`config.mk`:
```
export PLATFORM = asap7
export DESIGN_NAME = fetch_stage
export DESIGN_NICKNAME = d
export VERILOG_FILES = /design/src/rtl/fetch_stage_pkg.sv /design/src/rtl/fetch_stage.sv
export SDC_FILE = /design/constraint.sdc
export NUM_CORES = 1
export LEC_CHECK = 0
export ABC_AREA = 1
export BUFFER_PORTS_ARGS = -buffer_cell BUFx2_ASAP7_75t_R
export CELL_PAD_IN_SITES_DETAIL_PLACEMENT = 1
export CELL_PAD_IN_SITES_GLOBAL_PLACEMENT = 2
export CORE_MARGIN = 1
export CORE_UTILIZATION = 37
export CORNER = TC
export CTS_CLUSTER_SIZE = 12
export DETAILED_ROUTE_END_ITERATION = 10
export GPL_TIMING_DRIVEN = 0
export PLACE_DENSITY = 0.84
export SYNTH_ARGS = -nofsm -noshare
export SYNTH_HDL_FRONTEND = slang
export SYNTH_SLANG_ARGS = --single-unit
export TNS_END_PERCENT = 20
```
`constraint.sdc`:
```
# times in ps, capacitances in fF
create_clock -name clk -period 650 [get_ports clk]
set_clock_uncertainty 20 [all_clocks]
set_input_delay 32.5 -clock clk [delete_from_list [all_inputs] [get_ports clk]]
set_output_delay 32.5 -clock clk [all_outputs]
set_load 5 [all_outputs]
```
`src/rtl/fetch_stage_pkg.sv`:
```
// Shared pipeline definitions: datapath width, canonical NOP and fetch FSM states.
package fetch_stage_pkg;

   localparam int XLEN = 32;
   localparam logic [XLEN-1:0] NOP_INSTR = 32'h0000_0013;

   typedef enum logic [1:0] {
      S_IDLE = 2'd0,
      S_WAIT = 2'd1,
      S_HOLD = 2'd2,
      S_DROP = 2'd3
   } fetch_state_t;

endpackage

```
`src/rtl/fetch_stage.sv`:
```
// Instruction fetch stage: PC, single-outstanding imem request FSM, hold buffer and IF/ID register.
//
// state  | meaning
// -------+------------------------------------------------------------
// S_IDLE | request imem at pc (suppressed during a flush)
// S_WAIT | one request outstanding, waiting for imem_rvalid
// S_HOLD | response parked in hold_buf while IF/ID is stalled
// S_DROP | outstanding response belongs to a squashed path; discard it
module fetch_stage
   import fetch_stage_pkg::*;
#(
   parameter logic [XLEN-1:0] RESET_PC = 32'h0000_0000
) (
   input  logic            clk,
   input  logic            rst,
   input  logic            pc_write,
   input  logic            if_id_write,
   input  logic            if_flush,
   input  logic [XLEN-1:0] branch_target,
   output logic            imem_req,
   output logic [XLEN-1:0] imem_addr,
   input  logic            imem_ready,
   input  logic            imem_rvalid,
   input  logic [XLEN-1:0] imem_rdata,
   output logic [XLEN-1:0] if_id_pc,
   output logic [XLEN-1:0] if_id_instr,
   output logic            if_id_valid
);

   fetch_state_t    state;
   logic [XLEN-1:0] pc;
   logic [XLEN-1:0] hold_buf;

   logic            deliver;
   logic [XLEN-1:0] deliver_word;

   always_comb begin
      imem_req     = (state == S_IDLE) && !if_flush && !rst;
      imem_addr    = pc;
      deliver      = !if_flush && if_id_write &&
                     (((state == S_WAIT) && imem_rvalid) || (state == S_HOLD));
      deliver_word = (state == S_HOLD) ? hold_buf : imem_rdata;
   end

   always_ff @(posedge clk or posedge rst) begin
      if (rst) begin
         state       <= S_IDLE;
         pc          <= RESET_PC;
         hold_buf    <= '0;
         if_id_pc    <= '0;
         if_id_instr <= NOP_INSTR;
         if_id_valid <= 1'b0;
      end else if (if_flush) begin
         pc          <= branch_target;
         hold_buf    <= '0;
         if_id_instr <= NOP_INSTR;
         if_id_valid <= 1'b0;
         // A request still in flight must be swallowed before issuing on the new path.
         case (state)
            S_WAIT:  state <= imem_rvalid ? S_IDLE : S_DROP;
            S_DROP:  state <= imem_rvalid ? S_IDLE : S_DROP;
            default: state <= S_IDLE;
         endcase
      end else begin
         case (state)
            S_IDLE: begin
               if (imem_req && imem_ready) state <= S_WAIT;
            end
            S_WAIT: begin
               if (imem_rvalid) begin
                  if (if_id_write) begin
                     state <= S_IDLE;
                  end else begin
                     hold_buf <= imem_rdata;
                     state    <= S_HOLD;
                  end
               end
            end
            S_HOLD: begin
               if (if_id_write) state <= S_IDLE;
            end
            S_DROP: begin
               if (imem_rvalid) state <= S_IDLE;
            end
            default: state <= S_IDLE;
         endcase

         if (deliver) begin
            if_id_pc    <= pc;
            if_id_instr <= deliver_word;
            if_id_valid <= 1'b1;
            if (pc_write) pc <= pc + XLEN'(4);
         end else if (if_id_write) begin
            if_id_instr <= NOP_INSTR;
            if_id_valid <= 1'b0;
         end
      end
   end

endmodule

```
==> run summary <==
First-pass GRT wire length = 4567 um
Relative slew slack = 56.87%
Logic gate share of total power = 44.5%
Status = completed
Final period util = 53.23%
Critical path endpoint category = flip-flop
Max-cap violation count = 0
Post-layout nets = 1,406
Global route overflow = 0
Row Count = 62
Sw power = 0.0004071 W
Sequential share of power = 29.9%
Post-CTS resize count = 0
Final antenna diode count = 0
Post-DRT Antenna Nets = 0
Peak supply drop = 1.920 mV
Fin crit period = 346.0 ps
Synth Cell Area = 105.8 um^2
Final wirelength = 2866 um
Clock power frac = 25.6%
Final setup violating endpoints = 0
Largest net degree at the start of global routing = 38
Worst Max-Slew Pin Slew = 138.0 ps
CTS Root Cell = BUFx4
Routability congestion estimate = 0.5493
Die Height = 18.91 um
Iter 0 DRT Violations = 165
Slew Viols, Final = 0
Leak pwr = 108.0 nW
Yosys warns = 1
Required time of the worst setup path = 695 ps
RSZ-0062 raised after global routing = no
Clock buffer depth = 2
Final hold vios = 0
CP max FO = 10
Wire per inst = 1.947 um
Post-synthesis cell type count = 29
CTS H-Tree Depth = 4
Share of the synthesized area in the top cell type = 46.93%
Power Total = 0.0009676 W
Clk sink count = 131
Synthesized instance count = 766
Worst Setup Start Kind = flip-flop
TritonCTS Buffers = 17
Worst hold slack = 1.587 ps
Die Wd = 18.91 um
Synth top area cells = DFFASRHQNx1, NOR2x1, AO21x1, INVx1, NAND2x1
Switching Fraction = 42.07%
Die area = 357.6 um^2
Min-delay worst type = primary input to flip-flop
Overall global routing resource usage = 9.897%
Vias in the first global route = 9,163
WP data arrival = 391 ps
Pint = 0.0005604 W
Core area = 282.0 um^2
Clock-pin slew on the worst setup and hold paths = 16 ps
Power per cell area = 6359 nW/um^2
Area Growth Syn to Fin = 43.81%
Area leader, netlist = DFFASRHQNx1
Synth Register Bits = 131
Worst-Skew Late Latency = 85 ps
Worst slack, placed = 324.2 ps
Avg Cell Area, Syn = 0.1381 um^2
Part of the Yosys area used for sequential elements = 46.93%
DRC = 0
Critical path class = flip-flop to flip-flop
Final worst slack = 304.0 ps
Fillers = 2,163
Detailed-route vias per instance = 6.058
DRT Pass-1 Iters = 4
Initial Utilization = 37.52%
Fraction of layout cells with a size suffix above 1 = 40.80%
IO Port Bufs = 168
Fmax = 2890 MHz
Via Count = 8,918
Hpwl dp = 2027 um
Boundary Pins = 169
CTS tree = built
layout by cell type (no fill, tap or decap), types with 11 or more instances in the layout:
cell         Yosys  layout
AO21x1          83      83
AOI22x1         14      14
BUFx10           0      19
AO32x1          33      33
AOI21x1         13      13
INVx1          141     140
DFFASRHQNx1    131     131
OAI22x1         29      29
BUFx3           12      12
AND2x2          16      16
OAI21x1         40      40
TIEHIx1          1     131
NAND2x1         63      63
XOR2x2          11      11
BUFx2           28     445
NOR2x1         111     111
Yosys cell counts:
master,count
INVx3,1
NOR2x1,111
OA21x2,6
OR2x2,1
XOR2x2,11
AND3x1,1
AO21x1,83
AO31x2,1
OAI21x1,40
INVx1,141
NAND2x2,3
AND2x2,16
NAND2x1,63
AOI22x1,14
NOR3x1,1
OAI22x1,29
BUFx4f,1
AND2x4,1
NOR2x2,6
BUFx6f,4
OR3x1,2
INVx2,6
BUFx3,12
BUFx2,28
AOI21x1,13
DFFASRHQNx1,131
NAND3x1,6
AO32x1,33
TIEHIx1,1
layout make-up:
type	instances	area, um^2	area share, %
sequential	131	49.66	32.64
multi-input combinational	441	45.72	30.05
timing repair buffer	420	31.48	20.69
inverter	148	6.634	4.360
tie	131	5.730	3.766
clock buffer	20	3.980	2.616
buffer	45	3.791	2.491
tap	124	3.616	2.376
clock inverter	12	1.545	1.016
worst paths after layout:
path	startpoint	to	slack (ps)	cells past startpoint
max in group asynchronous	rst	if_id_instr[12]	531	6
max	state[0]	imem_addr[20]	304	8
min in group asynchronous	rst	if_id_pc[2]	2	6
max reg2reg	state[0]	imem_addr[20]	304	8
min	pc_write	imem_addr[12]	2	5
min reg2reg	if_id_valid	if_id_valid	36	1
timing repair:
item                                   in CTS  in global routing
endpoints found under the hold margin     165                  4
setup buffers                               0                  0
hold buffers                              246                  3
critical path, stage by stage, from the launching register on:
cell and delay [ps]:
DFFASRHQNx1 87, NAND2x1 40, AOI21x1 31, AOI21x1 32
BUFx3 41, AOI22x1 15, BUFx2 25, OAI21x1 7
BUFx2 19
routing by layer:
layer  up-vias  wire, um  track usage, %
M2        4938      1076           21.09
M1        3461         -               -
M4          94       203           2.639
M5           0        98           2.794
M7           -         0               0
M6           0         0               0
M3         425      1488           21.53
power by group through the flow:
stage / Combinational (W) / Sequential (W) / Clock [W]
after floorplan: 0.000301 / 0.000289 / 0
after global placement: 0.000390 / 0.000294 / 0
after detailed placement: 0.000395 / 0.000294 / 0
after CTS: 0.000432 / 0.000289 / 0.000251
after global routing: 0.000451 / 0.000293 / 0.000258
final: 0.000431 / 0.000289 / 0.000248
registers in the layout, summed over array words and instances (netlist names):
register,count
if_id_valid,1
if_id_pc,32
imem_addr,32
state,2
hold_buf,32
if_id_instr,32
cell families after synthesis:
family | synth area share [%]
DFF | 46.93
and+or+nand+nor | 18.48
AOI/OAI and AO/OA | 23.07
xor gates and xnor gates | 1.667
other | 0.04134
buffers and inverters | 9.811
through the flow:
stage	std cells	utilization [%]	TNS, ps	area, um^2
after floorplan	896	-	0	111.5
after global placement	1188	45.16	-407.1	127.4
after detailed placement	1191	45.55	0	128.5
after CTS	1469	53.87	0	151.9
after global routing	1472	53.95	0	152.2
final	1472	53.95	0	152.2
No activity file was read; power rests on OpenSTA's default activity.
